$ cat src/rtl/tx_pkt_sequencer_pkg.sv
`default_nettype none
// ============================================================================
// Module      : tx_pkt_sequencer_pkg
// Description : Shared state encoding and framing constants for the TX
//               packet sequencer.
// Revision    : 1.0 - initial release
// ============================================================================
package tx_pkt_sequencer_pkg;

  // Framing state encoding
  localparam logic [1:0] C_ST_IDLE = 2'b00;
  localparam logic [1:0] C_ST_PRE  = 2'b01;
  localparam logic [1:0] C_ST_DATA = 2'b10;
  localparam logic [1:0] C_ST_GAP  = 2'b11;

  typedef enum logic [1:0] {
    IDLE = C_ST_IDLE,
    PRE  = C_ST_PRE,
    DATA = C_ST_DATA,
    GAP  = C_ST_GAP
  } state_t;

  // Preamble byte sent ahead of every payload
  localparam logic [7:0] C_DEFAULT_PREAMBLE = 8'hAA;

endpackage
`default_nettype wire

$ cat src/rtl/tx_pkt_sequencer_fifo.sv
`default_nettype none
// ============================================================================
// Module      : tx_byte_fifo
// Description : Synchronous byte FIFO with push, pop, flush and level/full/
//               empty status. Head byte is presented combinationally.
// Revision    : 1.0 - initial release
// ============================================================================
module tx_byte_fifo #(
  parameter int DEPTH = 4,
  parameter int WIDTH = 8
) (
  input  logic                     clk,
  input  logic                     rst,
  input  logic                     push,
  input  logic                     pop,
  input  logic                     flush,
  input  logic [WIDTH-1:0]         din,
  output logic [WIDTH-1:0]         dout,
  output logic [$clog2(DEPTH):0]   level,
  output logic                     full,
  output logic                     empty
);

  localparam int AW = $clog2(DEPTH);
  localparam logic [AW:0] C_FULL_LVL = (AW+1)'(DEPTH);

  logic [WIDTH-1:0] r_mem [DEPTH];
  logic [AW-1:0]    r_wr_ptr;
  logic [AW-1:0]    r_rd_ptr;
  logic [AW:0]      r_level;
  logic             w_do_push;
  logic             w_do_pop;

  assign full      = (r_level == C_FULL_LVL);
  assign empty     = (r_level == '0);
  assign level     = r_level;
  assign dout      = r_mem[r_rd_ptr];
  // A push into a full FIFO is dropped; a pop of an empty FIFO is ignored
  assign w_do_push = push && !full && !flush;
  assign w_do_pop  = pop && !empty && !flush;

  // Storage array; write at the tail pointer
  always_ff @(posedge clk) begin
    if (w_do_push) begin
      r_mem[r_wr_ptr] <= din;
    end
  end

  // Pointers wrap naturally because DEPTH is a power of two
  always_ff @(posedge clk or negedge rst) begin
    if (!rst) begin
      r_wr_ptr <= '0;
      r_rd_ptr <= '0;
      r_level  <= '0;
    end else if (flush) begin
      r_wr_ptr <= '0;
      r_rd_ptr <= '0;
      r_level  <= '0;
    end else begin
      if (w_do_push) r_wr_ptr <= r_wr_ptr + 1'b1;
      if (w_do_pop)  r_rd_ptr <= r_rd_ptr + 1'b1;
      case ({w_do_push, w_do_pop})
        2'b10:   r_level <= r_level + 1'b1;
        2'b01:   r_level <= r_level - 1'b1;
        default: r_level <= r_level;
      endcase
    end
  end

endmodule
`default_nettype wire

$ cat src/rtl/tx_pkt_sequencer.sv
`default_nettype none
// ============================================================================
// Module      : tx_pkt_sequencer
// Description : Buffers SPI bytes and serialises complete packets (preamble
//               + payload, MSB first) onto tx_bit with a programmable bit
//               period, followed by a one-bit inter-packet gap.
// Revision    : 1.0 - initial release
// ============================================================================
module tx_pkt_sequencer
  import tx_pkt_sequencer_pkg::*;
#(
  parameter int         DEPTH     = 4,
  parameter int         PKT_BYTES = 3,
  parameter logic [7:0] PREAMBLE  = C_DEFAULT_PREAMBLE,
  parameter int         BP_W      = 14
) (
  input  logic                     clk,
  input  logic                     rst,
  input  logic                     tx_en,
  input  logic [7:0]               spi_byte,
  input  logic                     spi_valid,
  input  logic [BP_W-1:0]          bit_period,
  output logic                     tx_bit,
  output logic                     tx_active,
  output logic                     pkt_done,
  output logic                     abort,
  output logic [$clog2(DEPTH):0]   fifo_level,
  output logic                     overflow
);

  localparam int LW = $clog2(DEPTH) + 1;
  localparam int BW = $clog2(PKT_BYTES + 1);
  localparam logic [LW-1:0] C_PKT_LVL = LW'(PKT_BYTES);
  localparam logic [BW-1:0] C_PKT_CNT = BW'(PKT_BYTES);

  state_t          r_state,    w_nxt_state;
  logic [BP_W-1:0] r_bp_q,     w_nxt_bp_q;
  logic [BP_W-1:0] r_cnt,      w_nxt_cnt;
  logic [2:0]      r_bit_cnt,  w_nxt_bit_cnt;
  logic [BW-1:0]   r_byte_cnt, w_nxt_byte_cnt;
  logic [7:0]      r_shift,    w_nxt_shift;
  logic            r_tx_bit,   w_nxt_tx_bit;
  logic            r_active,   w_nxt_active;
  logic            r_abort,    w_nxt_abort;
  logic            r_overflow;
  logic            r_tx_en_d;

  logic            w_fall;
  logic            w_term;
  logic            w_pop;
  logic [7:0]      w_head;
  logic [LW-1:0]   w_level;
  logic            w_full;
  logic            w_empty;

  // tx_en falling edge: aborts an active packet and flushes the buffer
  assign w_fall = r_tx_en_d && !tx_en;
  assign w_term = (r_cnt == r_bp_q - 1'b1);

  tx_byte_fifo #(
    .DEPTH (DEPTH),
    .WIDTH (8)
  ) u_fifo (
    .clk   (clk),
    .rst   (rst),
    .push  (spi_valid && !w_fall),
    .pop   (w_pop),
    .flush (w_fall),
    .din   (spi_byte),
    .dout  (w_head),
    .level (w_level),
    .full  (w_full),
    .empty (w_empty)
  );

  assign tx_bit     = r_tx_bit;
  assign tx_active  = r_active;
  assign abort      = r_abort;
  assign fifo_level = w_level;
  assign overflow   = r_overflow;
  // Decoded from registers so it lands on the final gap cycle
  assign pkt_done   = (r_state == GAP) && w_term;

  // Framing state, bit timing and shift register update
  always_ff @(posedge clk or negedge rst) begin
    if (!rst) begin
      r_state    <= IDLE;
      r_bp_q     <= '0;
      r_cnt      <= '0;
      r_bit_cnt  <= '0;
      r_byte_cnt <= '0;
      r_shift    <= '0;
      r_tx_bit   <= 1'b0;
      r_active   <= 1'b0;
      r_abort    <= 1'b0;
    end else begin
      r_state    <= w_nxt_state;
      r_bp_q     <= w_nxt_bp_q;
      r_cnt      <= w_nxt_cnt;
      r_bit_cnt  <= w_nxt_bit_cnt;
      r_byte_cnt <= w_nxt_byte_cnt;
      r_shift    <= w_nxt_shift;
      r_tx_bit   <= w_nxt_tx_bit;
      r_active   <= w_nxt_active;
      r_abort    <= w_nxt_abort;
    end
  end

  // Sticky overflow and tx_en edge history
  always_ff @(posedge clk or negedge rst) begin
    if (!rst) begin
      r_overflow <= 1'b0;
      r_tx_en_d  <= 1'b0;
    end else begin
      r_tx_en_d <= tx_en;
      if (w_fall) begin
        r_overflow <= 1'b0;
      end else if (spi_valid && w_full) begin
        r_overflow <= 1'b1;
      end
    end
  end

  // Next-state and datapath decode for the framing FSM
  always_comb begin
    w_nxt_state    = r_state;
    w_nxt_bp_q     = r_bp_q;
    w_nxt_cnt      = r_cnt;
    w_nxt_bit_cnt  = r_bit_cnt;
    w_nxt_byte_cnt = r_byte_cnt;
    w_nxt_shift    = r_shift;
    w_nxt_tx_bit   = r_tx_bit;
    w_nxt_active   = r_active;
    w_nxt_abort    = 1'b0;
    w_pop          = 1'b0;

    if (w_fall && (r_state != IDLE)) begin
      w_nxt_state    = IDLE;
      w_nxt_tx_bit   = 1'b0;
      w_nxt_active   = 1'b0;
      w_nxt_abort    = 1'b1;
      w_nxt_cnt      = '0;
      w_nxt_bit_cnt  = '0;
      w_nxt_byte_cnt = '0;
    end else begin
      case (r_state)
        IDLE: begin
          w_nxt_tx_bit = 1'b0;
          w_nxt_active = 1'b0;
          if (tx_en && (w_level >= C_PKT_LVL)) begin
            w_nxt_state    = PRE;
            w_nxt_bp_q     = (bit_period == '0) ? BP_W'(1) : bit_period;
            w_nxt_shift    = PREAMBLE;
            w_nxt_tx_bit   = PREAMBLE[7];
            w_nxt_active   = 1'b1;
            w_nxt_cnt      = '0;
            w_nxt_bit_cnt  = '0;
            w_nxt_byte_cnt = '0;
          end
        end
        PRE, DATA: begin
          if (w_term) begin
            w_nxt_cnt = '0;
            if (r_bit_cnt == 3'd7) begin
              w_nxt_bit_cnt = '0;
              // Next payload byte follows the previous last bit directly
              if ((r_state == PRE) || (r_byte_cnt < C_PKT_CNT)) begin
                w_pop          = !w_empty;
                w_nxt_shift    = w_head;
                w_nxt_tx_bit   = w_head[7];
                w_nxt_byte_cnt = r_byte_cnt + 1'b1;
                w_nxt_state    = DATA;
              end else begin
                w_nxt_tx_bit = 1'b0;
                w_nxt_state  = GAP;
              end
            end else begin
              w_nxt_bit_cnt = r_bit_cnt + 1'b1;
              w_nxt_shift   = {r_shift[6:0], 1'b0};
              w_nxt_tx_bit  = r_shift[6];
            end
          end else begin
            w_nxt_cnt = r_cnt + 1'b1;
          end
        end
        GAP: begin
          w_nxt_tx_bit = 1'b0;
          if (w_term) begin
            w_nxt_cnt    = '0;
            w_nxt_active = 1'b0;
            w_nxt_state  = IDLE;
          end else begin
            w_nxt_cnt = r_cnt + 1'b1;
          end
        end
        default: begin
          w_nxt_state = IDLE;
        end
      endcase
    end
  end

endmodule
`default_nettype wire
$ cat config.mk
export PLATFORM = asap7
export DESIGN_NAME = tx_pkt_sequencer
export DESIGN_NICKNAME = d
export VERILOG_FILES = /design/src/rtl/tx_pkt_sequencer_pkg.sv /design/src/rtl/tx_pkt_sequencer_fifo.sv /design/src/rtl/tx_pkt_sequencer.sv
export SDC_FILE = /design/constraint.sdc
export NUM_CORES = 1
export LEC_CHECK = 0
export ABC_AREA = 1
export BUFFER_PORTS_ARGS = -buffer_cell BUFx2_ASAP7_75t_R
export CAP_MARGIN = 20
export CELL_PAD_IN_SITES_DETAIL_PLACEMENT = 1
export CELL_PAD_IN_SITES_GLOBAL_PLACEMENT = 1
export CORE_ASPECT_RATIO = 0.9
export CORE_UTILIZATION = 53
export CORNER = BC
export DETAILED_ROUTE_END_ITERATION = 8
export HOLD_SLACK_MARGIN = 12.0
export PLACE_DENSITY = 0.95
export SYNTH_ARGS = -nofsm -noshare
export SYNTH_HDL_FRONTEND = slang
export SYNTH_SLANG_ARGS = --single-unit
export TNS_END_PERCENT = 1
$ cat constraint.sdc
# times in ps, capacitances in fF
create_clock -name clk -period 940 [get_ports clk]
set_clock_uncertainty 15 [all_clocks]
set_input_delay 188 -clock clk [delete_from_list [all_inputs] [get_ports clk]]
set_output_delay 188 -clock clk [all_outputs]
set_load 10 [all_outputs]
# Word level (Yosys, flattened, before mapping)
# Memory sizes are Yosys's and may differ from the RTL's.
# Cells that the tools add are included.
# op_classes
add_sub_neg,8
muxes,53
shifts,0
magnitude_cmp,2
bitwise,1
mul,0
eq_ne,16
reduce_logical,34
div_mod_pow,0
# op_table
op,n
2-to-1 mux 14 bit,4
2-to-1 mux 2 bit,14
2-to-1 mux 7 bit,4
case mux 14 bit (2 select lines),1
2-to-1 mux 1 bit,18
2-to-1 mux 3 bit,5
!= test 3 bit (second input constant),5
adder 14 x 1 -> 14 bit (second input constant),1
== test 14 bit,1
zero test 14 bit,1
case mux 7 bit (2 select lines),1
subtractor 14 x 1 -> 14 bit (second input constant),1
case mux 3 bit (2 select lines),2
logical AND 1 bit,10
AND reduction 5 bit,2
nonzero test 2 bit,5
nonzero test 3 bit,3
adder 2 x 1 -> 2 bit (second input constant),3
adder 3 x 1 -> 3 bit (second input constant),2
== test 2 bit (second input constant),3
== test 3 bit (second input constant),2
case mux 2 bit (3 select lines),1
AND reduction 3 bit,2
== test 2 x 1 -> 1 bit (second input constant),2
17 further kinds,21
# totals
ff_bits,54
n_memories,1
output_inout_bits,8
romBits,0
latch_bits,0
elab_cells,129
ram_bits,32
# mem_list
memory,words,word_bits,read_ports,rd_clocked_by_memory_dff,wr,line,rtl
u_fifo.r_mem,4,8,1,0,1,tx_pkt_sequencer_fifo.sv:27,logic [WIDTH-1:0] r_mem [DEPTH];

# Longest topological paths before layout
# Gate-level depths: netlist (run 1).
# depth
ltp_word,12
mapped_depth,16

# Modules after synthesis
# Synthesis (run 1) repeated with hierarchy kept, for this count alone.
# unflattened
cells_unflattened,645
hier_area_um2,83.193
# by_module_without_submodules
module,n_inst,seq_area_each_um2,area_each_um2,cells_each
tx_pkt_sequencer,1,17.817,54.660,431
tx_byte_fifo,1,11.985,28.533,214

# Least setup slack after synthesis (run 1)
# No wires, ideal clock.
# synth_timing
path_type,register to output
startpoint,register r_bp_q[4]
endpoint,output pkt_done
n_path_buf,0
setup_slack_ps,493.6
stages_incl_launch_ff,11
t_required_ps,737.0
arrival_time_ps,243.4
cell_sequence,DFFASRHQNx1 NAND2x1 NOR2x1 NAND3x1 XOR2x2 INVx1 NAND2x1 NOR2x1 NAND3x1 NOR2x2 AND2x2
# synth_between
elab_chain_len,3
# synth_rtl
item,line,rtl
start: declaration,tx_pkt_sequencer.sv:37,"logic [BP_W-1:0] r_bp_q, w_nxt_bp_q;"
start signal: assignment,tx_pkt_sequencer.sv:98,r_bp_q <= w_nxt_bp_q;
subtractor 14 x 1 -> 14 bit,tx_pkt_sequencer.sv:58,assign w_term = (r_cnt == r_bp_q - 1'b1);
== test 14 bit,tx_pkt_sequencer.sv:58,
logical AND 1 bit,tx_pkt_sequencer.sv:82,assign pkt_done = (r_state == GAP) && w_term;
end: declaration,tx_pkt_sequencer.sv:25,"output logic pkt_done,"
# No other way between the ends.

# Worst setup path after layout (run 1)
# layout_timing
startpoint,register r_bp_q[0]
endpoint,output pkt_done
# The elaborated chain is that of the path after synthesis.

==> metrics, run 1 <==
status finished clean; gpl congestion 0.572; Post-Syn Area per Cell 0.129 um2; core area 137 um2; Synth Flop Type DFFASRHQNx1; fin. max-slew vios 0; final non-filler cell area 81.2 um2; Cell Pwr Density 9080 mW/mm2; CP arrival 335 ps; Die Span X roughly 14 um; top cells by count, synth AO21x1 (110), NOR2x1 (94), INVx1 (64), DFFASRHQNx1 (54), NAND2x1 (43); Num CTS Buffers 9; Std-Cell Rows 41; deepest clock path buffer count 2; Worst Path Required 737 ps; PortBufs 33; Area contributors post-synth DFFASRHQNx1 (28%), AO21x1 (13%), DFFHQNx1 (13%); sw frac a little over two fifths; CP endpoint kind output port; maximum clock rate about 1.9 GHz; Worst-path clk slew 21 ps; Synth top area share 27.9%; Nets 669; Num Clock Sinks 86; Final setup viols 0; min cycle time layout roughly 540 ps; DRT iter0 DRCs ~150; DR vias 5008; register area share after synthesis about 41%; Worst-Margin Slew 200 ps; Rel. slew slack 37.3%; detail-routed via count per cell 6.86; Final period util 57.3%; Leak 40.9 nW; slowest cell on the critical path DFFASRHQNx1; Synth Register Bits 86; CTS tree built; critical path class flop to output port; DRT M2 WL 560 um; drt wl/cell 2.02 um; remaining antenna violation count after routing 0; RSZ-0062 raised after global routing no; Min-Delay Path Class flop to flop; first drt pass iteration count 4; Total Routing Usage GR approximately 9.7%; Cell variety after synth 30; DP Worst Slack 457 ps; CP Cell Sequence NAND2x2 > NOR2x1 > NAND2x1 > INVx1 > NOR2x1 > XOR2x2 > NAND2x1 > INVx1 > NAND3x1 > NOR2x2 > AND2x2 > BUFx2; H-Tree Depth 3; Internal 0.429 mW; # Max-Cap Violations 0; Final WS setup around 400 ps; post-CTS setup buffers 0; Final Hold Fails 0; Critical Path Fanout Max 7; post-CTS sizing 0; sequential share of power 37.1%; Synth area leader DFFASRHQNx1; largest net degree at the start of global routing 55; drt total wl 1470 um; worst-skew pair later-pin latency 49 ps; global-route wire length before repair 2410 um; Tot Pwr between 0.7 and 0.8 mW; Post-Route Utilization approximately three fifths; area grow syn2layout 10.6%; count leader, synth AO21x1; WL M3 761 um; sw power a little over 0.3 mW; CP max stage delay 69 ps; crit start category flop; Syn. warnings 1; n_diodes 0; share of layout cells above drive strength 1 approximately 17%; hold_buf cts 0; total gr overflow 0; IO Pins 34; DRC 0; asr flop ratio synth 62.8%; synthesized instance count 568; die height 13.2 um; die area about 190 um2; total length of routed M4 wires roughly 120 um; Root Driver BUFx4; vias in the first global route between 5000 and 6000; total negative slack 0 ps; Initial Util about 54%; mapped cell area between 70 and 80 um2; Clock power frac ~15%; cell area after placement approximately 80 um2; DP HPWL 1140 um; combinational share of power 48.3%; Peak VDD IR 0.00282 V
## sequential cells by signal (all words and copies together), names as in the netlist, 3 cells and up
signal and cells:
u_fifo.r_mem 32, r_bp_q 14, r_cnt 14, r_shift 7
r_bit_cnt 3, u_fifo.level 3
## per-layer routing
layer / vias to the layer above / GRT usage [%] / part of all wire [%]
M7: - / 0 / 0
M6: 0 / 0 / 0
M5: 0 / 2.63 / 2.0
M4: 26 / 1.79 / 8.2
M3: 249 / 20.2 / 52
M2: 2791 / 22.7 / 38
M1: 1942 / - / -
## placed cells by master, fill, tap and decap left out, types with 2 or more instances in the layout
| master | count |
|---|---|
| XOR2x2 | 10 |
| DFFHQNx1 | 32 |
| AO21x1 | 110 |
| INVx1 | 64 |
| NAND2x2 | 3 |
| AND2x2 | 18 |
| OR2x2 | 2 |
| NOR2x2 | 4 |
| NAND2x1 | 43 |
| AOI211x1 | 3 |
| OA21x2 | 12 |
| NAND3x1 | 12 |
| AO21x2 | 4 |
| INVx3 | 2 |
| AND3x1 | 21 |
| NOR2x1 | 94 |
| OA211x2 | 3 |
| INVx2 | 2 |
| BUFx4 | 9 |
| BUFx24 | 2 |
| OAI21x1 | 18 |
| XNOR2x2 | 6 |
| BUFx2 | 34 |
| AND4x1 | 2 |
| NOR3x1 | 2 |
| DFFASRHQNx1 | 54 |
| AOI21x1 | 15 |
| OR4x1 | 9 |
| TIEHIx1 | 54 |
## worst paths after layout
check | startpoint | end | slack, ps | cells after the start
min in group asynchronous | rst | u_fifo.level[1] | 158 | 1
hold reg to reg | r_shift[0] | r_shift[0] | 24 | 1
max in group asynchronous | rst | r_bp_q[1] | 708 | 1
setup / recovery | r_bp_q[0] | pkt_done | 402 | 12
setup reg to reg | r_state[0] | r_shift[2] | 585 | 9
hold / removal | r_shift[0] | r_shift[0] | 24 | 1
## layout make-up
class	instances	area [um2]
Fill cell	1013	55.7
Tap cell	82	2.39
Tie cell	54	2.36
Clock inverter	3	0.467
Timing Repair Buffer	33	2.41
Inverter	66	2.92
Sequential cell	86	29.8
Multi-Input combinational cell	393	38.8
Clock buffer	13	1.98
## kinds of logic after synthesis
family	share of synthesized area, %
and+or+nand+nor	27.2
AOI/OAI and AO/OA	22.0
buffers and inverters	6.42
DFF	40.6
xor gates and xnor gates	3.74
other	0.0596
## worst max-delay path: cells and delay by family (launching register included)
family	cells	cell delay [ps]
and+or+nand+nor	8	147
buffers and inverters	3	44
xor gates and xnor gates	1	22
DFF	1	69
## power groups by stage
stage | logic (mW) | registers [mW] | clock network [mW]
2_1_floorplan | 0.335 | 0.262 | 0
3_3_place_gp | 0.346 | 0.276 | 0
3_5_place_dp | 0.355 | 0.278 | 0
4_1_cts | 0.356 | 0.273 | 0.109
5_1_grt | 0.372 | 0.277 | 0.113
6_report | 0.356 | 0.273 | 0.108
## stage by stage
step                std cells  hold slack (ps)
floorplan                 621             21.6
global placement          714             22.9
detailed placement        714             23.8
CTS                       730             24.1
global route              730             25.3
finish                    730             23.9
No activity file was read; power rests on OpenSTA's default activity.
==> run 2: changes to the inputs <==
--- a/config.mk
+++ b/config.mk
@@ -11,11 +11,11 @@
 export CELL_PAD_IN_SITES_DETAIL_PLACEMENT = 1
 export CELL_PAD_IN_SITES_GLOBAL_PLACEMENT = 1
 export CORE_ASPECT_RATIO = 0.9
-export CORE_UTILIZATION = 53
+export CORE_UTILIZATION = 44
 export CORNER = BC
 export DETAILED_ROUTE_END_ITERATION = 8
 export HOLD_SLACK_MARGIN = 12.0
-export PLACE_DENSITY = 0.95
+export PLACE_DENSITY = 0.86
 export SYNTH_ARGS = -nofsm -noshare
 export SYNTH_HDL_FRONTEND = slang
 export SYNTH_SLANG_ARGS = --single-unit
==> constraint.sdc (replaced) <==
# times in ps, capacitances in fF
create_clock -name clk -period 440 [get_ports clk]
set_clock_uncertainty 15 [all_clocks]
set_input_delay 88 -clock clk [delete_from_list [all_inputs] [get_ports clk]]
set_output_delay 88 -clock clk [all_outputs]
set_load 10 [all_outputs]
==> metrics, run 2 (same netlist as run 1, synthesis figures left out) <==
status finished clean; sw frac about 44%; max FFs per register 32; Placed Cells 723; Worst Path Required 337 ps; Final Instance Count excl. Fillers about 740; Final period util 97.9%; Internal between 0.8 and 0.9 mW; # Max-Cap Violations 0; largest register by flop count u_fifo.r_mem; die height roughly 14 um; remaining antenna violation count after routing 0; Root Driver BUFx4; Rel. slew slack 39.3%; DRC 0; maximum clock rate 2.32 GHz; combinational share of power 50.0%; Num CTS Buffers 9; Worst-Margin Slew 194 ps; M4 Usage GRT under 10%; fin. max-slew vios 0; area of the multi-input gates about 39 um2; Num Clock Sinks between 80 and 90; die area roughly 220 um2; Min-Delay Path Class input pin to flop; Cell Pwr Density 19000 mW/mm2; GRT busiest layer M2; Final WS setup between 9 and 10 ps; share of layout cells above drive strength 1 about 18%; DRT iter0 DRCs roughly 110; Top Registers u_fifo.r_mem (32), r_bp_q (14), r_cnt (14); Initial Util 44.6%; FF/Latch Area 29.8 um2; first drt pass iteration count 2; RSZ-0062 raised after global routing no; M2 Resource Use GR between 10% and 20%; commonest non-fill, non-tap cell in the layout AO21x1; crit start category flop; grt M3 use 16.7%; Fillers 1109; PortBufs 33; total gr overflow 0; global-route wire length before repair 2390 um; Final Hold Fails 0; DP HPWL 1150 um; worst hold-check slack between 20 and 25 ps; detail-routed via count per cell 6.85; Nets 673; Std-Cell Rows 45; most frequent cells in the layout AO21x1 (110), NOR2x1 (94), INVx1 (64); DP Worst Slack slightly below 60 ps; CP endpoint kind output port; critical path class flop to output port; worst-skew pair later-pin latency between 50 and 60 ps; hold_buf cts 0; area grow syn2layout 11.6%; vias in the first global route 4853; Clock power frac 12.8%; deepest clock path buffer count 2; H-Tree Depth 3; Critical Path Fanout Max 5; Worst-path clk slew around 23 ps; gpl congestion 0.562; core area between 150 and 200 um2; Die Span X roughly 16 um; largest net degree at the start of global routing 55; CP arrival 328 ps; sw power 0.689 mW; Total Routing Usage GR 8.24%; min cycle time layout approximately 430 ps; total negative slack 0 ps; sequential share of power 37.2%; IO Pins 34; n_diodes 0; drt wl/cell just over 2 um; Final setup viols 0; DR vias about 5000; CTS tree built; Leak 40.8 nW; drt total wl between 1000 and 1500 um; Peak VDD IR ~0.0041 V
-- run 2: changes by cell type in the layout (fill, tap and decap cells not counted), sizes merged --
cell and delta:
CKINVDC +3, INV +1
-- run 2: cell type report --
class | count | share of cell area [%]
Multi-Input combinational cell | 393 | 47.4
Sequential cell | 86 | 36.4
Inverter | 66 | 3.56
Timing Repair Buffer | 37 | 3.37
Tap cell | 90 | 3.21
Tie cell | 54 | 2.88
Clock inverter | 7 | 2.05
Clock buffer | 9 | 1.12
-- run 2: power by group through the flow --
stage	clock network (mW)	registers (mW)	logic, mW
5_1_grt	0.210	0.586	0.811
2_1_floorplan	0	0.559	0.717
3_5_place_dp	0	0.594	0.761
6_report	0.199	0.578	0.778
4_1_cts	0.202	0.582	0.770
3_3_place_gp	0	0.590	0.744
-- run 2: stage by stage --
| step | total power [mW] | cell area [um2] | util, % |
|---|---|---|---|
| after floorplan | 1.28 | 75.7 | - |
| after global placement | 1.33 | 79.0 | 48.0 |
| after detailed placement | 1.36 | 79.0 | 48.0 |
| after CTS | 1.55 | 81.7 | 49.6 |
| after global routing | 1.61 | 81.9 | 49.7 |
| final | 1.56 | 81.9 | 49.7 |
-- run 2: worst paths after layout --
| check | from | end | slack [ps] | depth (start not counted) |
|---|---|---|---|---|
| max | r_bp_q[2] | pkt_done | 9 | 12 |
| min | tx_en | r_tx_en_d | 21 | 1 |
| max reg2reg | r_bp_q[2] | u_fifo.level[2] | 101 | 14 |
| min reg2reg | r_shift[0] | r_shift[0] | 24 | 1 |
| max in group asynchronous | rst | abort | 311 | 1 |
| min in group asynchronous | rst | u_fifo.r_wr_ptr[1] | 57 | 1 |
-- run 2: what timing repair did --
item,4_1_cts,5_1_grt
resized for setup,0,0
setup endpoints to repair,1,1
endpoints found under the hold margin,0,0
setup buffers,1,2
-- run 2: worst max-delay path, cell delays in order (launching register included) --
cell	delay [ps]
DFFASRHQNx1	64
INVx1	21
NOR2x1	26
NAND2x1	20
INVx1	10
NOR2x1	10
XOR2x2	22
NAND2x1	15
INVx1	10
NAND3x1	18
NOR2x2	15
AND2x2	19
BUFx2	25
-- run 2: per-layer routing --
layer | wire length [um] | up-vias
M7 | 0 | -
M3 | 745 | 225
M4 | 122 | 13
M6 | 0 | 0
M5 | 17 | 0
M1 | - | 1950
M2 | 613 | 2894
==> run 3: changes to the inputs <==
--- a/config.mk
+++ b/config.mk
@@ -16,6 +16,7 @@
 export DETAILED_ROUTE_END_ITERATION = 8
 export HOLD_SLACK_MARGIN = 12.0
 export PLACE_DENSITY = 0.86
+export RECOVER_POWER = 50
 export SYNTH_ARGS = -nofsm -noshare
 export SYNTH_HDL_FRONTEND = slang
 export SYNTH_SLANG_ARGS = --single-unit
==> metrics, run 3 (same netlist as run 1, synthesis figures left out) <==
status finished clean; cell area after placement 79.0 um2; # Max-Cap Violations 0; DR vias 5085; worst-skew pair later-pin latency 52 ps; DP HPWL between 1000 and 1500 um; Top Registers u_fifo.r_mem (32), r_bp_q (14), r_cnt (14); die height 14.3 um; Std-Cell Rows 45; DP Worst Slack approximately 59 ps; Root Driver BUFx4; slowest cell on the critical path DFFASRHQNx1; CP Cell Sequence INVx1 > NOR2x1 > NAND2x1 > INVx1 > NOR2x1 > XOR2x2 > NAND2x1 > INVx1 > NAND3x1 > NOR2x2 > AND2x2 > BUFx2; total gr overflow 0; Num Clock Sinks 86; area grow syn2layout 11.6%; Final period util approximately 98%; first drt pass iteration count 2; CTS tree built; CP endpoint kind output port; RSZ-0062 raised after global routing no; drt total wl ~1500 um; Final Hold Fails 0; post-CTS sizing 0; total negative slack 0 ps; DRT iter0 DRCs about 110; largest register by flop count u_fifo.r_mem; PortBufs 33; CP max stage delay 64 ps; Rel. slew slack approximately two fifths; remaining antenna violation count after routing 0; vias in the first global route 4853; IO Pins 34; Worst-Margin Slew 194 ps; Worst Path Required roughly 340 ps; Cell Pwr Density 19000 mW/mm2; Peak VDD IR 0.00414 V; Final WS setup slightly above 9 ps; die area 222 um2; Worst-path clk slew 23 ps; final non-filler cell area approximately 80 um2; crit start category flop; hold path cells 1; Register-to-Register Path Depth 14; core area 165 um2; Total Routing Usage GR 8.24%; Die Span X 15.6 um; DRC 0; fin. max-slew vios 0; critical path class flop to output port; Final setup viols 0; global-route wire length before repair around 2400 um; max FFs per register 32; commonest non-fill, non-tap cell in the layout AO21x1; maximum clock rate 2.32 GHz; CP most frequent cell INVx1; n_diodes 0; largest net degree at the start of global routing 55; Min-Delay Path Class input pin to flop; H-Tree Depth 3; drt wl/cell 2.02 um; detail-routed via count per cell 6.85; most frequent cells in the layout AO21x1 (110), NOR2x1 (94), INVx1 (64); min cycle time layout 431 ps; deepest clock path buffer count 2; Initial Util 44.6%; share of layout cells above drive strength 1 17.9%; gpl congestion 0.562; Leak 40.8 nW; Num CTS Buffers 9; Nets 673; Critical Path Fanout Max 5; CP arrival 328 ps
==> run 3: cell types whose count changed in the layout (fill, tap and decap cells not counted) <==
cell and change:
BUFx2 +1, BUFx3 -1
==> run 3: per-layer routing <==
layer / track usage, % / wire (um)
M2: 19.6 / 613
M3: 16.7 / 745
M4: 2.24 / 121
M5: 1.43 / 17
M6: 0 / 0
M7: 0 / 0
==> run 3: timing repair <==
item                       4_1_cts  5_1_grt
setup endpoints to repair        1        1
hold buffers                     0        0
setup buffers                    1        2
==> run 3: worst max-delay path: cells and delay by family (launching register included) <==
kind                      cells  cell delay (ps)
xor gates and xnor gates      1               22
buffers and inverters         4               66
and+or+nand+nor               7              122
DFF                           1               64
==> run 3: cell type report <==
type | count | area (um2)
Clock buffer | 9 | 0.919
Clock inverter | 7 | 1.68
Fill cell | 1110 | 82.8
Inverter | 66 | 2.92
Multi-Input combinational cell | 393 | 38.8
Sequential cell | 86 | 29.8
Tap cell | 90 | 2.62
Tie cell | 54 | 2.36
Timing Repair Buffer | 37 | 2.74
==> run 3: metrics by stage <==
stage / cells / hold slack [ps] / utilization, % / power [mW]
2_1_floorplan: 621 / 21.6 / - / 1.28
3_3_place_gp: 723 / 22.5 / 48.0 / 1.33
3_5_place_dp: 723 / 23.5 / 48.0 / 1.36
4_1_cts: 740 / 20.9 / 49.6 / 1.55
5_1_grt: 742 / 20.0 / 49.7 / 1.61
6_report: 742 / 21.5 / 49.7 / 1.56
==> run 3: final timing paths <==
kind	end	slack [ps]	from
setup / recovery	pkt_done	9	r_bp_q[2]
hold reg to reg	r_shift[0]	24	r_shift[0]
setup reg to reg	u_fifo.level[2]	101	r_bp_q[2]
min in group asynchronous	u_fifo.r_wr_ptr[1]	57	rst
hold / removal	r_tx_en_d	21	tx_en
max in group asynchronous	abort	311	rst
==> run 3: power by group <==
part,internal [mW],switching (mW)
Clock,0.0680,0.131
Combinational,0.345,0.433
Sequential,0.454,0.124
